--- src/rtl/dac_control.sv ---
// dac_control: triggered burst playback from a valid/ready sample stream onto a
// 12-bit parallel DAC clocked at Clk/CLK_DIV, with a static idle code between bursts.
module dac_control #(
  parameter int CLK_DIV = 4
) (
  input  logic        Clk,
  input  logic        reset_n,
  input  logic        Trigger,
  input  logic        StartGen,
  input  logic [3:0]  DacStartDelay,
  input  logic [7:0]  DacDataNumber,
  input  logic [11:0] IdleCode,
  input  logic [11:0] SampleData,
  input  logic        SampleValid,
  output logic        SampleReady,
  output logic        DAC_CLK,
  output logic [11:0] DAC_DATA,
  output logic        Busy,
  output logic        Done,
  output logic        Underrun
);
  localparam int PW = (CLK_DIV > 2) ? $clog2(CLK_DIV) : 1;
  localparam logic [PW-1:0] LAST = PW'(CLK_DIV - 1);
  localparam logic [PW-1:0] HALF = PW'(CLK_DIV / 2);

  typedef enum logic [1:0] {IDLE, DELAY, PLAY, DONE} state_t;
  state_t state, stateNext;

  logic [PW-1:0] phase, phaseNext;
  logic          trigMeta, trigSync, trigDly;
  logic [3:0]    delayCount, delayLat;
  logic [7:0]    sampleCount, numberLat;
  logic          phaseEnd, accept;

  assign phaseEnd    = phase == LAST;
  assign phaseNext   = phaseEnd ? '0 : phase + 1'b1;
  assign accept      = state == IDLE && trigSync && !trigDly && StartGen;
  // Ready is withheld once StartGen drops so an aborted burst takes no further samples
  assign SampleReady = state == PLAY && phase == '0 && StartGen;
  assign Busy        = state != IDLE;
  assign Done        = state == DONE && phaseEnd;

  always_ff @(posedge Clk or negedge reset_n)
    if (!reset_n) state <= IDLE;
    else          state <= stateNext;

  always_comb begin
    stateNext = state;
    case (state)
      IDLE:    stateNext = accept ? DELAY : IDLE;
      DELAY:   stateNext = !StartGen ? DONE :
                           (phaseEnd && delayCount >= delayLat) ? (numberLat == 8'd0 ? DONE : PLAY) : DELAY;
      PLAY:    stateNext = (!StartGen || (SampleReady && sampleCount + 8'd1 == numberLat)) ? DONE : PLAY;
      DONE:    stateNext = phaseEnd ? IDLE : DONE;
      default: stateNext = IDLE;
    endcase
  end

  always_ff @(posedge Clk or negedge reset_n)
    if (!reset_n) begin
      phase       <= '0;
      DAC_CLK     <= 1'b0;
      DAC_DATA    <= 12'h000;
      Underrun    <= 1'b0;
      trigMeta    <= 1'b0;
      trigSync    <= 1'b0;
      trigDly     <= 1'b0;
      delayCount  <= '0;
      delayLat    <= '0;
      sampleCount <= '0;
      numberLat   <= '0;
    end else begin
      phase    <= phaseNext;
      DAC_CLK  <= phaseNext >= HALF;
      trigMeta <= Trigger;
      trigSync <= trigMeta;
      trigDly  <= trigSync;
      if (accept) begin
        delayLat    <= DacStartDelay;
        numberLat   <= DacDataNumber;
        delayCount  <= '0;
        sampleCount <= '0;
        Underrun    <= 1'b0;
      end
      if (state == DELAY && phaseEnd && delayCount < delayLat)
        delayCount <= delayCount + 4'd1;
      // A missing sample still consumes its slot; the DAC repeats the last code
      if (SampleReady) begin
        sampleCount <= sampleCount + 8'd1;
        if (SampleValid) DAC_DATA <= SampleData;
        else             Underrun <= 1'b1;
      end
      if (state == IDLE && phase == '0)
        DAC_DATA <= IdleCode;
    end
endmodule

--- config.mk ---
export PLATFORM = asap7
export DESIGN_NAME = dac_control
export DESIGN_NICKNAME = d
export VERILOG_FILES = /design/src/rtl/dac_control.sv
export SDC_FILE = /design/constraint.sdc
export NUM_CORES = 1
export LEC_CHECK = 0
export ABC_CLOCK_PERIOD_IN_PS = 595
export BUFFER_PORTS_ARGS = -buffer_cell BUFx4_ASAP7_75t_R
export CORE_AREA = 1 1 10.1 10.3
export CORNER = WC
export CTS_BUF_LIST = BUFx8_ASAP7_75t_R BUFx16f_ASAP7_75t_R
export DETAILED_ROUTE_END_ITERATION = 7
export DIE_AREA = 0 0 11.1 11.3
export HOLD_SLACK_MARGIN = 15.0
export MAX_ROUTING_LAYER = M5
export PLACE_DENSITY = 0.68
export SETUP_SLACK_MARGIN = 10.0
export SYNTH_ARGS = -nofsm -noshare
export SYNTH_HDL_FRONTEND = slang
export SYNTH_SLANG_ARGS = --single-unit
--- constraint.sdc ---
# times in ps, capacitances in fF
create_clock -name Clk -period 595 [get_ports Clk]
set_clock_uncertainty 10 [all_clocks]
set_input_delay 119 -clock Clk [delete_from_list [all_inputs] [get_ports Clk]]
set_output_delay 119 -clock Clk [all_outputs]
set_load 5 [all_outputs]
==> flow_results.xml, run 1 <==
<?xml version="1.0" encoding="UTF-8"?>
<metrics>
  <group name="run_status">
    <metric name="outcome" unit="">finished, final reports clean</metric>
  </group>
  <group name="synthesis">
    <metric name="synth_area" unit="um2">36.25</metric>
    <metric name="synth-async-reset-ratio" unit="">1.000</metric>
    <metric name="yosys.cell_count.top_type" unit="">AO21x1</metric>
    <metric name="synth_seq_cells" unit="">44</metric>
    <metric name="yosysTopAreaCell" unit="">DFFASRHQNx1</metric>
    <metric name="ys.flop_type" unit="">DFFASRHQNx1</metric>
    <metric name="ys_top_cells_by_count" unit="">AO21x1, DFFASRHQNx1, INVx1, NOR2x1, AND2x2</metric>
    <metric name="synth.top_cells.by_area" unit="">DFFASRHQNx1, AO21x1, NOR2x1, INVx1, AND2x2</metric>
    <metric name="ys_types" unit="">30</metric>
    <metric name="synthXorXnorAreaFrac" unit="">0.04023</metric>
    <metric name="post_synth_and_or_nand_nor_area_fraction" unit="">0.2047</metric>
    <metric name="synth-warning-count" unit="">1</metric>
    <metric name="largest_family_of_logic_cells_by_synthesized_area" unit="">compound AO/OA/AOI/OAI gates</metric>
    <metric name="postSynthCellCount" unit="">269</metric>
    <metric name="synth_compound_area_frac" unit="">0.2076</metric>
    <metric name="share_of_the_yosys_chip_area_belonging_to_registers" unit="">0.4602</metric>
    <metric name="syn-mean-instance-area" unit="um2">0.1347</metric>
    <metric name="synth.top_cell.area_share" unit="">0.4602</metric>
    <metric name="yosys.area_share.adder" unit="">0.003620</metric>
  </group>
  <group name="setup_path">
    <metric name="req_time_crit_path" unit="ps">466</metric>
    <metric name="crit_path_end_kind" unit="">primary output</metric>
    <metric name="critPathBufInv" unit="">2</metric>
    <metric name="timing.critical_path.cells" unit="">NAND2x1 -&gt; OR3x1 -&gt; INVx2 -&gt; BUFx4</metric>
    <metric name="crit_type" unit="">reg2out</metric>
    <metric name="timing.critical_path.slowest_cell_delay" unit="ps">118</metric>
    <metric name="worst_ep_arrival_time" unit="ps">420</metric>
    <metric name="worst_path_dominant_cell_family" unit="">flip-flops</metric>
    <metric name="critical-path-slowest-cell" unit="">DFFASRHQNx1</metric>
    <metric name="worst_setup_path_start_kind" unit="">flop</metric>
    <metric name="critical_path_peak_fanout" unit="">13</metric>
  </group>
  <group name="cts">
    <metric name="cts_buffers" unit="">5</metric>
    <metric name="cts.clk_slew.worst_paths" unit="ps">23</metric>
    <metric name="worst_skew_pair.late_latency" unit="ps">69</metric>
    <metric name="ctsRootBufferMaster" unit="">BUFx8</metric>
    <metric name="cts_setup_buffers" unit="">0</metric>
    <metric name="tritoncts" unit="">done</metric>
    <metric name="cts.sink_count" unit="">44</metric>
    <metric name="clockBufferDepth" unit="">2</metric>
    <metric name="cts_hold_buf" unit="">0</metric>
    <metric name="ctsHtreeMaxLevel" unit="">2</metric>
  </group>
  <group name="sta">
    <metric name="worst_slew_margin_rel" unit="">0.4448</metric>
    <metric name="unrepaired_setup_endpoints_after_global_routing" unit="">no</metric>
    <metric name="post-route-min-period" unit="ps">548.7</metric>
    <metric name="max_slew.worst_pin.slew" unit="ps">177.7</metric>
    <metric name="setup_ws" unit="ps">46.30</metric>
    <metric name="hold_viol" unit="">0</metric>
    <metric name="fin_hold_ws" unit="ps">52.66</metric>
    <metric name="period_share" unit="">0.9222</metric>
    <metric name="fin_tns_setup" unit="ps">0</metric>
    <metric name="report.final.slew_viol_count" unit="">0</metric>
    <metric name="clock.fmax" unit="GHz">1.822</metric>
    <metric name="final-setup-viol-count" unit="">0</metric>
  </group>
  <group name="route">
    <metric name="final_antenna_net_count" unit="">0</metric>
    <metric name="routed_wirelength" unit="um">656</metric>
    <metric name="drt-pass1-iter-count" unit="">2</metric>
    <metric name="wl_per_cell" unit="um">1.512</metric>
    <metric name="detailroute.wirelength.m3" unit="um">318</metric>
    <metric name="m2_length" unit="um">245</metric>
    <metric name="vias" unit="">2519</metric>
    <metric name="dr_wl_m4" unit="um">44</metric>
    <metric name="vias_per_cell" unit="">5.804</metric>
    <metric name="drc" unit="">0</metric>
    <metric name="detail_route.iter0.violations" unit="">51</metric>
  </group>
  <group name="die">
    <metric name="dieHeight" unit="um">11.30</metric>
    <metric name="top_level_ports" unit="">58</metric>
    <metric name="die-width" unit="um">11.10</metric>
    <metric name="row_count" unit="">34</metric>
    <metric name="core_area" unit="um2">83.28</metric>
    <metric name="initial_utilization" unit="">0.4352</metric>
    <metric name="dieArea" unit="um2">125.4</metric>
  </group>
  <group name="hold_path">
    <metric name="worst_hold_path_type" unit="">in2reg</metric>
  </group>
  <group name="layout">
    <metric name="synthToLayoutAreaGrowth" unit="%">27.39</metric>
    <metric name="nets" unit="">406</metric>
    <metric name="final-instance-count-excl-fill" unit="">434</metric>
    <metric name="design_area" unit="um2">46.17</metric>
    <metric name="final_core_utilization" unit="">0.5544</metric>
    <metric name="layout-drive-gt1-share" unit="">0.3142</metric>
    <metric name="antenna_cells_inserted" unit="">0</metric>
  </group>
  <group name="global_routing">
    <metric name="grt_pass1_wl" unit="mm">1.076</metric>
    <metric name="groute.layer.m4.usage" unit="">0.02228</metric>
    <metric name="grt_util_m2" unit="">0.1381</metric>
    <metric name="grt_busiest_layer" unit="">M2</metric>
    <metric name="grtUsageTotal" unit="">0.08661</metric>
    <metric name="grt_start_max_net_pins" unit="">45</metric>
    <metric name="vias_in_the_first_global_route" unit="">2453</metric>
    <metric name="gr-usage-m3" unit="">0.1361</metric>
    <metric name="overflow" unit="">0</metric>
  </group>
  <group name="placed_design">
    <metric name="io_buffers" unit="">57</metric>
    <metric name="rd_place_congestion" unit="">0.5493</metric>
    <metric name="dpl_cell_area" unit="um2">44.99</metric>
    <metric name="preCtsSetupSlack" unit="ps">59.47</metric>
    <metric name="post-dp-hpwl" unit="um">505.5</metric>
    <metric name="dp.cells" unit="">426</metric>
  </group>
  <group name="run">
    <metric name="max_cap_viol_count" unit="">0</metric>
  </group>
  <group name="power">
    <metric name="total_leakage_power" unit="nW">477.3</metric>
    <metric name="vdd.ir_drop.worst" unit="mV">2.079</metric>
    <metric name="post-layout-total-power" unit="mW">0.3314</metric>
    <metric name="power.density_cell_area" unit="nW/um2">7177</metric>
  </group>
</metrics>
-- path summary, 6_finish.rpt --
kind                           startpoint     endpoint  slack [ps]  cells past startpoint
setup / recovery                 phase[0]  SampleReady          46                      4
hold / removal                    Trigger     trigMeta          53                      1
setup reg to reg           sampleCount[2]     state[0]          84                      7
hold reg to reg                  trigMeta     trigSync          58                      1
max in group asynchronous         reset_n      trigDly         456                      1
min in group asynchronous         reset_n  DAC_DATA[1]          62                      1
-- where the power goes --
group	switching (mW)	total (mW)	leakage, nW	internal (mW)
Clock	0.0223	0.0497	21.2	0.0275
Sequential	0.0292	0.133	101	0.103
Combinational	0.0672	0.149	355	0.0813
Total	0.119	0.331	477	0.212
-- sequential cells by signal, summed over array words and instances (netlist names) --
register / flops
DAC_DATA: 12
numberLat: 8
sampleCount: 8
delayCount: 4
delayLat: 4
state: 2
DAC_CLK: 1
Underrun: 1
phase: 1
trigDly: 1
trigMeta: 1
trigSync: 1
-- metal layers --
layer	share of wire	vias up
M7	0	-
M4	0.067	42
M5	0.072	0
M2	0.37	1357
M3	0.48	101
M6	0	0
M1	-	1019
-- cells in the final DEF, fill, tap and decap left out, drive strengths merged, types with 2 or more instances in the layout --
cell,instances
AO32,3
AND5,2
BUF,67
AO21,53
OA21,7
INV,42
NAND2,11
AND2,16
AND3,6
XNOR2,6
NOR2,30
OR2,6
OR3,8
OA211,4
AND4,2
OAI21,4
OAI22,3
DFFASRHQN,44
XOR2,3
TIEHI,44
-- final cells by class --
class	instances	area, um2
Tie cell	44	1.925
Tap cell	68	1.983
Timing Repair Buffer	61	6.124
Fill cell	468	37.11
Inverter	40	1.764
Clock buffer	6	1.050
Multi-Input combinational cell	169	16.53
Sequential cell	44	16.68
Clock inverter	2	0.1166
-- cells by family (layout without fill, tap and decap cells) --
kind of cell / after synthesis / after routing
flip-flops: 44 / 44
AO/OA/AOI/OAI: 77 / 77
other: 1 / 44
XOR/XNOR: 9 / 9
AND/OR/NAND/NOR: 82 / 82
adder cells (fa/ha/maj): 1 / 1
buffers and inverters: 55 / 109
-- repair_timing --
action | in CTS | in global routing
endpoints found under the hold margin | 0 | 0
resized for setup | 0 | 1
setup endpoints to repair | 0 | 1
(Power assumes the default switching activity.)
==> run 2: changes to the inputs <==
--- a/config.mk
+++ b/config.mk
@@ -12,8 +12,8 @@
 export CTS_BUF_LIST = BUFx8_ASAP7_75t_R BUFx16f_ASAP7_75t_R
 export DETAILED_ROUTE_END_ITERATION = 7
 export DIE_AREA = 0 0 11.1 11.3
+export GPL_ROUTABILITY_DRIVEN = 0
 export HOLD_SLACK_MARGIN = 15.0
-export MAX_ROUTING_LAYER = M5
 export PLACE_DENSITY = 0.68
 export SETUP_SLACK_MARGIN = 10.0
 export SYNTH_ARGS = -nofsm -noshare
==> run 2 against run 1 <==
Effect of this change: first-iteration DRC count down 20%; largest cell class unchanged; critical path type unchanged; sequential power barely moved; critical path depth stayed put.
==> flow_results.xml, run 2 (synthesis gave the netlist of run 1 again) <==
<?xml version="1.0" encoding="UTF-8"?>
<metrics>
  <group name="placed_design">
    <metric name="dpl_cell_area" unit="um2">44.99</metric>
    <metric name="post-dp-hpwl" unit="um">513.1</metric>
    <metric name="io_buffers" unit="">57</metric>
    <metric name="preCtsSetupSlack" unit="ps">60.90</metric>
  </group>
  <group name="run_status">
    <metric name="outcome" unit="">finished, final reports clean</metric>
  </group>
  <group name="die">
    <metric name="row_count" unit="">34</metric>
    <metric name="top_level_ports" unit="">58</metric>
    <metric name="die-width" unit="um">11.10</metric>
    <metric name="dieHeight" unit="um">11.30</metric>
    <metric name="initial_utilization" unit="">0.4352</metric>
    <metric name="core_area" unit="um2">83.28</metric>
    <metric name="dieArea" unit="um2">125.4</metric>
  </group>
  <group name="cts">
    <metric name="cts_buffers" unit="">5</metric>
    <metric name="worst_skew_pair.late_latency" unit="ps">69</metric>
    <metric name="clockBufferDepth" unit="">2</metric>
    <metric name="cts.sink_count" unit="">44</metric>
    <metric name="cts.clk_slew.worst_paths" unit="ps">24</metric>
    <metric name="tritoncts" unit="">done</metric>
    <metric name="ctsHtreeMaxLevel" unit="">2</metric>
    <metric name="ctsRootBufferMaster" unit="">BUFx8</metric>
    <metric name="cts_hold_buf" unit="">0</metric>
  </group>
  <group name="layout">
    <metric name="reg.largest.list" unit="">DAC_DATA (12), numberLat (8), sampleCount (8)</metric>
    <metric name="layout-drive-gt1-share" unit="">0.3142</metric>
    <metric name="commonest_non_fill_non_tap_cell_in_the_layout" unit="">BUFx4</metric>
    <metric name="max_flop_register" unit="">DAC_DATA</metric>
    <metric name="most-common-layout-cells" unit="">BUFx4, AO21x1, DFFASRHQNx1, TIEHIx1, INVx1</metric>
    <metric name="synthToLayoutAreaGrowth" unit="%">27.39</metric>
    <metric name="register_area" unit="um2">16.68</metric>
    <metric name="multi_input_area" unit="um2">16.53</metric>
    <metric name="largest_register_ffs" unit="">12</metric>
    <metric name="final_core_utilization" unit="">0.5544</metric>
    <metric name="design_area" unit="um2">46.17</metric>
    <metric name="fill_cells" unit="">455</metric>
    <metric name="antenna_cells_inserted" unit="">0</metric>
    <metric name="nets" unit="">406</metric>
  </group>
  <group name="route">
    <metric name="dr_wl_m4" unit="um">54</metric>
    <metric name="detailroute.wirelength.m3" unit="um">317</metric>
    <metric name="drc" unit="">0</metric>
    <metric name="final_antenna_net_count" unit="">0</metric>
    <metric name="vias" unit="">2574</metric>
    <metric name="routed_wirelength" unit="um">664</metric>
    <metric name="wl_per_cell" unit="um">1.530</metric>
    <metric name="vias_per_cell" unit="">5.931</metric>
    <metric name="drt-pass1-iter-count" unit="">3</metric>
    <metric name="detail_route.iter0.violations" unit="">41</metric>
    <metric name="m2_length" unit="um">242</metric>
  </group>
  <group name="global_routing">
    <metric name="grt_pass1_wl" unit="mm">1.105</metric>
    <metric name="vias_in_the_first_global_route" unit="">2472</metric>
    <metric name="grt_start_max_net_pins" unit="">45</metric>
    <metric name="grtUsageTotal" unit="">0.06808</metric>
    <metric name="overflow" unit="">0</metric>
  </group>
  <group name="sta">
    <metric name="hold_viol" unit="">0</metric>
    <metric name="worst_slew_margin_rel" unit="">0.4472</metric>
    <metric name="unrepaired_setup_endpoints_after_global_routing" unit="">no</metric>
    <metric name="fin_tns_setup" unit="ps">0</metric>
    <metric name="setup_ws" unit="ps">41.65</metric>
    <metric name="clock.fmax" unit="GHz">1.807</metric>
    <metric name="period_share" unit="">0.9300</metric>
    <metric name="fin_hold_ws" unit="ps">52.30</metric>
    <metric name="post-route-min-period" unit="ps">553.4</metric>
    <metric name="report.final.slew_viol_count" unit="">0</metric>
    <metric name="max_slew.worst_pin.slew" unit="ps">176.9</metric>
    <metric name="final-setup-viol-count" unit="">0</metric>
  </group>
  <group name="power">
    <metric name="vdd.ir_drop.worst" unit="mV">1.691</metric>
    <metric name="power.density_cell_area" unit="nW/um2">7173</metric>
    <metric name="total_leakage_power" unit="nW">477.3</metric>
  </group>
  <group name="setup_path">
    <metric name="req_time_crit_path" unit="ps">466</metric>
    <metric name="worst_ep_arrival_time" unit="ps">424</metric>
    <metric name="critical_path_peak_fanout" unit="">13</metric>
    <metric name="crit_type" unit="">reg2out</metric>
    <metric name="worst_r2r_path_depth" unit="">7</metric>
    <metric name="timing.critical_path.slowest_cell_delay" unit="ps">119</metric>
    <metric name="critical-path-slowest-cell" unit="">DFFASRHQNx1</metric>
    <metric name="crit_path_end_kind" unit="">primary output</metric>
    <metric name="crit_path_end" unit="">SampleReady</metric>
    <metric name="crit_start" unit="">phase[0]</metric>
    <metric name="rr_startpoint" unit="">sampleCount[2]</metric>
    <metric name="timing.critical_path.cells" unit="">NAND2x1 -&gt; OR3x1 -&gt; INVx2 -&gt; BUFx4</metric>
    <metric name="regToRegEndpoint" unit="">state[0]</metric>
    <metric name="worst_setup_path_start_kind" unit="">flop</metric>
    <metric name="reg2reg_setup_slack" unit="ps">84</metric>
  </group>
  <group name="run">
    <metric name="max_cap_viol_count" unit="">0</metric>
  </group>
  <group name="hold_path">
    <metric name="worst_hold_path_type" unit="">in2reg</metric>
  </group>
</metrics>
run 2: cell counts in the layout (fill, tap and decap cells not counted):
Identical to the previous run, type by type.
run 2: layout make-up:
cell class / count / share of cell area
Clock buffer: 6 / 0.02273
Clock inverter: 2 / 0.002526
Inverter: 40 / 0.03821
Multi-Input combinational cell: 169 / 0.3581
Sequential cell: 44 / 0.3612
Tap cell: 68 / 0.04294
Tie cell: 44 / 0.04168
Timing Repair Buffer: 61 / 0.1326
run 2: worst min-delay path by stage:
stage	from	endpoint	slack [ps]	depth (start not counted)
finish	Trigger	trigMeta	52	1
global route	Trigger	trigMeta	50	1
floorplan	trigMeta	trigSync	57	1
global placement	trigMeta	trigSync	58	1
CTS	Trigger	trigMeta	52	1
detailed placement	trigMeta	trigSync	58	1
run 2: power by group:
group	total (mW)	leakage (nW)	internal, mW	switching, mW
sequential	0.133	101	0.103	0.0292
combinational	0.149	355	0.0813	0.0674
clock	0.0495	21.2	0.0275	0.0220
run 2: worst max-delay path: cells and delay by family, from the launching register on:
kind                   cells  cell delay, ps
buffers and inverters      2             119
flip-flops                 1             119
AND/OR/NAND/NOR            2             116
run 2: per-layer routing:
layer | global-route usage | vias to the layer above | part of all wire
M1 | - | 1018 | -
M2 | 0.1420 | 1385 | 0.36
M3 | 0.1376 | 126 | 0.48
M4 | 0.02454 | 45 | 0.081
M5 | 0.03003 | 0 | 0.074
M6 | 0 | 0 | 0
M7 | 0 | - | 0
run 2: what timing repair did:
action,4_1_cts,5_1_grt
setup buffers,0,0
resized for setup,0,1
endpoints found under the setup margin,0,1
hold endpoints to repair,0,0
run 2: metrics by stage:
step	std cells	total power [mW]
2_1_floorplan	312	0.2492
3_3_place_gp	426	0.2818
3_5_place_dp	426	0.2835
4_1_cts	434	0.3331
5_1_grt	434	0.3436
6_report	434	0.3312
==> run 3: changes to the inputs <==
--- a/config.mk
+++ b/config.mk
@@ -7,14 +7,14 @@
 export LEC_CHECK = 0
 export ABC_CLOCK_PERIOD_IN_PS = 595
 export BUFFER_PORTS_ARGS = -buffer_cell BUFx4_ASAP7_75t_R
-export CORE_AREA = 1 1 10.1 10.3
+export CORE_AREA = 1 1 10.6 9.9
 export CORNER = WC
 export CTS_BUF_LIST = BUFx8_ASAP7_75t_R BUFx16f_ASAP7_75t_R
 export DETAILED_ROUTE_END_ITERATION = 7
-export DIE_AREA = 0 0 11.1 11.3
+export DIE_AREA = 0 0 11.6 10.9
 export GPL_ROUTABILITY_DRIVEN = 0
 export HOLD_SLACK_MARGIN = 15.0
-export PLACE_DENSITY = 0.68
+export PLACE_DENSITY = 0.67
 export SETUP_SLACK_MARGIN = 10.0
 export SYNTH_ARGS = -nofsm -noshare
 export SYNTH_HDL_FRONTEND = slang
==> run 3 against run 2 <==
Effect of this change: power down 0.57%; cell area down 0.19%; utilization up 0.36 points; critical path depth unchanged; sequential power about the same; largest cell class unchanged; highest routed layer unchanged.
==> flow_results.xml, run 3 (synthesis gave the netlist of run 1 again) <==
<?xml version="1.0" encoding="UTF-8"?>
<metrics>
  <group name="run_status">
    <metric name="outcome" unit="">finished, final reports clean</metric>
  </group>
  <group name="setup_path">
    <metric name="crit_path_end_kind" unit="">primary output</metric>
    <metric name="req_time_crit_path" unit="ps">466</metric>
    <metric name="worst_setup_path_start_kind" unit="">flop</metric>
    <metric name="critical_path_peak_fanout" unit="">5</metric>
    <metric name="worst_ep_arrival_time" unit="ps">399</metric>
    <metric name="crit_type" unit="">reg2out</metric>
  </group>
  <group name="route">
    <metric name="drc" unit="">0</metric>
    <metric name="final_antenna_net_count" unit="">0</metric>
    <metric name="wl_per_cell" unit="um">1.524</metric>
    <metric name="vias_per_cell" unit="">5.986</metric>
    <metric name="dr_wl_m4" unit="um">57</metric>
    <metric name="detail_route.iter0.violations" unit="">62</metric>
    <metric name="vias" unit="">2580</metric>
    <metric name="detailroute.wirelength.m3" unit="um">310</metric>
    <metric name="routed_wirelength" unit="um">657</metric>
    <metric name="m2_length" unit="um">257</metric>
    <metric name="drt-pass1-iter-count" unit="">4</metric>
  </group>
  <group name="layout">
    <metric name="nets" unit="">407</metric>
    <metric name="layout-drive-gt1-share" unit="">0.3079</metric>
    <metric name="final-instance-count-excl-fill" unit="">431</metric>
    <metric name="reg.largest.list" unit="">DAC_DATA (12), numberLat (8), sampleCount (8)</metric>
    <metric name="fill_cells" unit="">462</metric>
    <metric name="antenna_cells_inserted" unit="">0</metric>
    <metric name="commonest_non_fill_non_tap_cell_in_the_layout" unit="">BUFx4</metric>
    <metric name="largest_register_ffs" unit="">12</metric>
    <metric name="final_core_utilization" unit="">0.5581</metric>
    <metric name="most-common-layout-cells" unit="">BUFx4, AO21x1, DFFASRHQNx1, TIEHIx1, INVx1</metric>
    <metric name="max_flop_register" unit="">DAC_DATA</metric>
    <metric name="synthToLayoutAreaGrowth" unit="%">27.15</metric>
  </group>
  <group name="sta">
    <metric name="unrepaired_setup_endpoints_after_global_routing" unit="">no</metric>
    <metric name="fin_hold_ws" unit="ps">51.79</metric>
    <metric name="final-setup-viol-count" unit="">0</metric>
    <metric name="hold_viol" unit="">0</metric>
    <metric name="worst_slew_margin_rel" unit="">0.4882</metric>
    <metric name="fin_tns_setup" unit="ps">0</metric>
    <metric name="period_share" unit="">0.8875</metric>
    <metric name="post-route-min-period" unit="ps">528.1</metric>
    <metric name="report.final.slew_viol_count" unit="">0</metric>
    <metric name="max_slew.worst_pin.slew" unit="ps">163.8</metric>
    <metric name="clock.fmax" unit="GHz">1.894</metric>
  </group>
  <group name="power">
    <metric name="power.density_cell_area" unit="nW/um2">7146</metric>
    <metric name="vdd.ir_drop.worst" unit="mV">2.479</metric>
    <metric name="total_leakage_power" unit="nW">477.8</metric>
  </group>
  <group name="cts">
    <metric name="ctsRootBufferMaster" unit="">BUFx8</metric>
    <metric name="cts_buffers" unit="">5</metric>
    <metric name="cts.clk_slew.worst_paths" unit="ps">24</metric>
    <metric name="post_cts.resized_instances" unit="">0</metric>
    <metric name="ctsHtreeMaxLevel" unit="">2</metric>
    <metric name="clockBufferDepth" unit="">2</metric>
    <metric name="tritoncts" unit="">done</metric>
    <metric name="cts_setup_buffers" unit="">0</metric>
    <metric name="cts.sink_count" unit="">44</metric>
    <metric name="cts_hold_buf" unit="">0</metric>
    <metric name="worst_skew_pair.late_latency" unit="ps">68</metric>
  </group>
  <group name="placed_design">
    <metric name="post-dp-hpwl" unit="um">493.9</metric>
    <metric name="dp.cells" unit="">423</metric>
    <metric name="io_buffers" unit="">57</metric>
  </group>
  <group name="global_routing">
    <metric name="grt_pass1_wl" unit="mm">1.110</metric>
    <metric name="grtUsageTotal" unit="">0.06625</metric>
    <metric name="grt_start_max_net_pins" unit="">45</metric>
    <metric name="vias_in_the_first_global_route" unit="">2461</metric>
    <metric name="overflow" unit="">0</metric>
  </group>
  <group name="die">
    <metric name="dieArea" unit="um2">126.4</metric>
    <metric name="initial_utilization" unit="">0.4389</metric>
    <metric name="dieHeight" unit="um">10.90</metric>
    <metric name="top_level_ports" unit="">58</metric>
    <metric name="row_count" unit="">32</metric>
    <metric name="core_area" unit="um2">82.58</metric>
    <metric name="die-width" unit="um">11.60</metric>
  </group>
  <group name="run">
    <metric name="max_cap_viol_count" unit="">0</metric>
  </group>
  <group name="hold_path">
    <metric name="worst_hold_path_type" unit="">in2reg</metric>
  </group>
</metrics>
==> run 3: cell count changes in the layout (fill, tap and decap cells not counted) <==
cell	previous run	this run
INVx1	39	42
INVx2	3	0
BUFx2	3	4
==> run 3: final timing paths <==
path,start,to,slack (ps),cells after the start
max in group asynchronous,reset_n,numberLat[0],463,1
worst max-delay path,phase[0],SampleReady,67,4
min in group asynchronous,reset_n,DAC_DATA[1],69,1
worst min-delay path,Trigger,trigMeta,52,1
worst max register to register,sampleCount[2],state[0],91,7
worst min register to register,trigMeta,trigSync,58,1
==> run 3: critical path, cell delays in order (launching register included) <==
cell and delay (ps):
DFFASRHQNx1 118, NAND2x1 48, OR3x1 65, INVx1 40, BUFx4 58
==> run 3: cell type report <==
cell class	instances	area (um2)	share of cell area
clock buffer	6	1.050	0.02278
inverter	40	1.750	0.03796
tie	44	1.925	0.04176
multi-input combinational	169	16.53	0.3587
tap	64	1.866	0.04049
sequential	44	16.68	0.3619
clock inverter	2	0.08748	0.001898
timing repair buffer	62	6.197	0.1345
==> run 3: per-stage QoR <==
step | total power [mW] | setup slack (ps) | instance area (um2)
2_1_floorplan | 0.2492 | 80.03 | 38.13
3_3_place_gp | 0.2816 | 93.48 | 44.95
3_5_place_dp | 0.2827 | 85.92 | 44.95
4_1_cts | 0.3316 | 62.08 | 46.09
5_1_grt | 0.3426 | 47.51 | 46.09
6_report | 0.3293 | 66.93 | 46.09
==> run 3: metal layers <==
| layer | global-route usage | vias to the layer above | share of wire |
|---|---|---|---|
| M6 | 0 | 0 | 0 |
| M3 | 0.1279 | 141 | 0.47 |
| M7 | 0 | - | 0 |
| M2 | 0.1520 | 1379 | 0.39 |
| M4 | 0.02152 | 39 | 0.087 |
| M1 | - | 1021 | - |
| M5 | 0.02422 | 0 | 0.047 |
==> run 3: report_power, final <==
part,switching (mW),leakage (nW),internal [mW]
Combinational,0.0675,356,0.0813
Sequential,0.0281,101,0.103
Clock,0.0213,20.5,0.0273
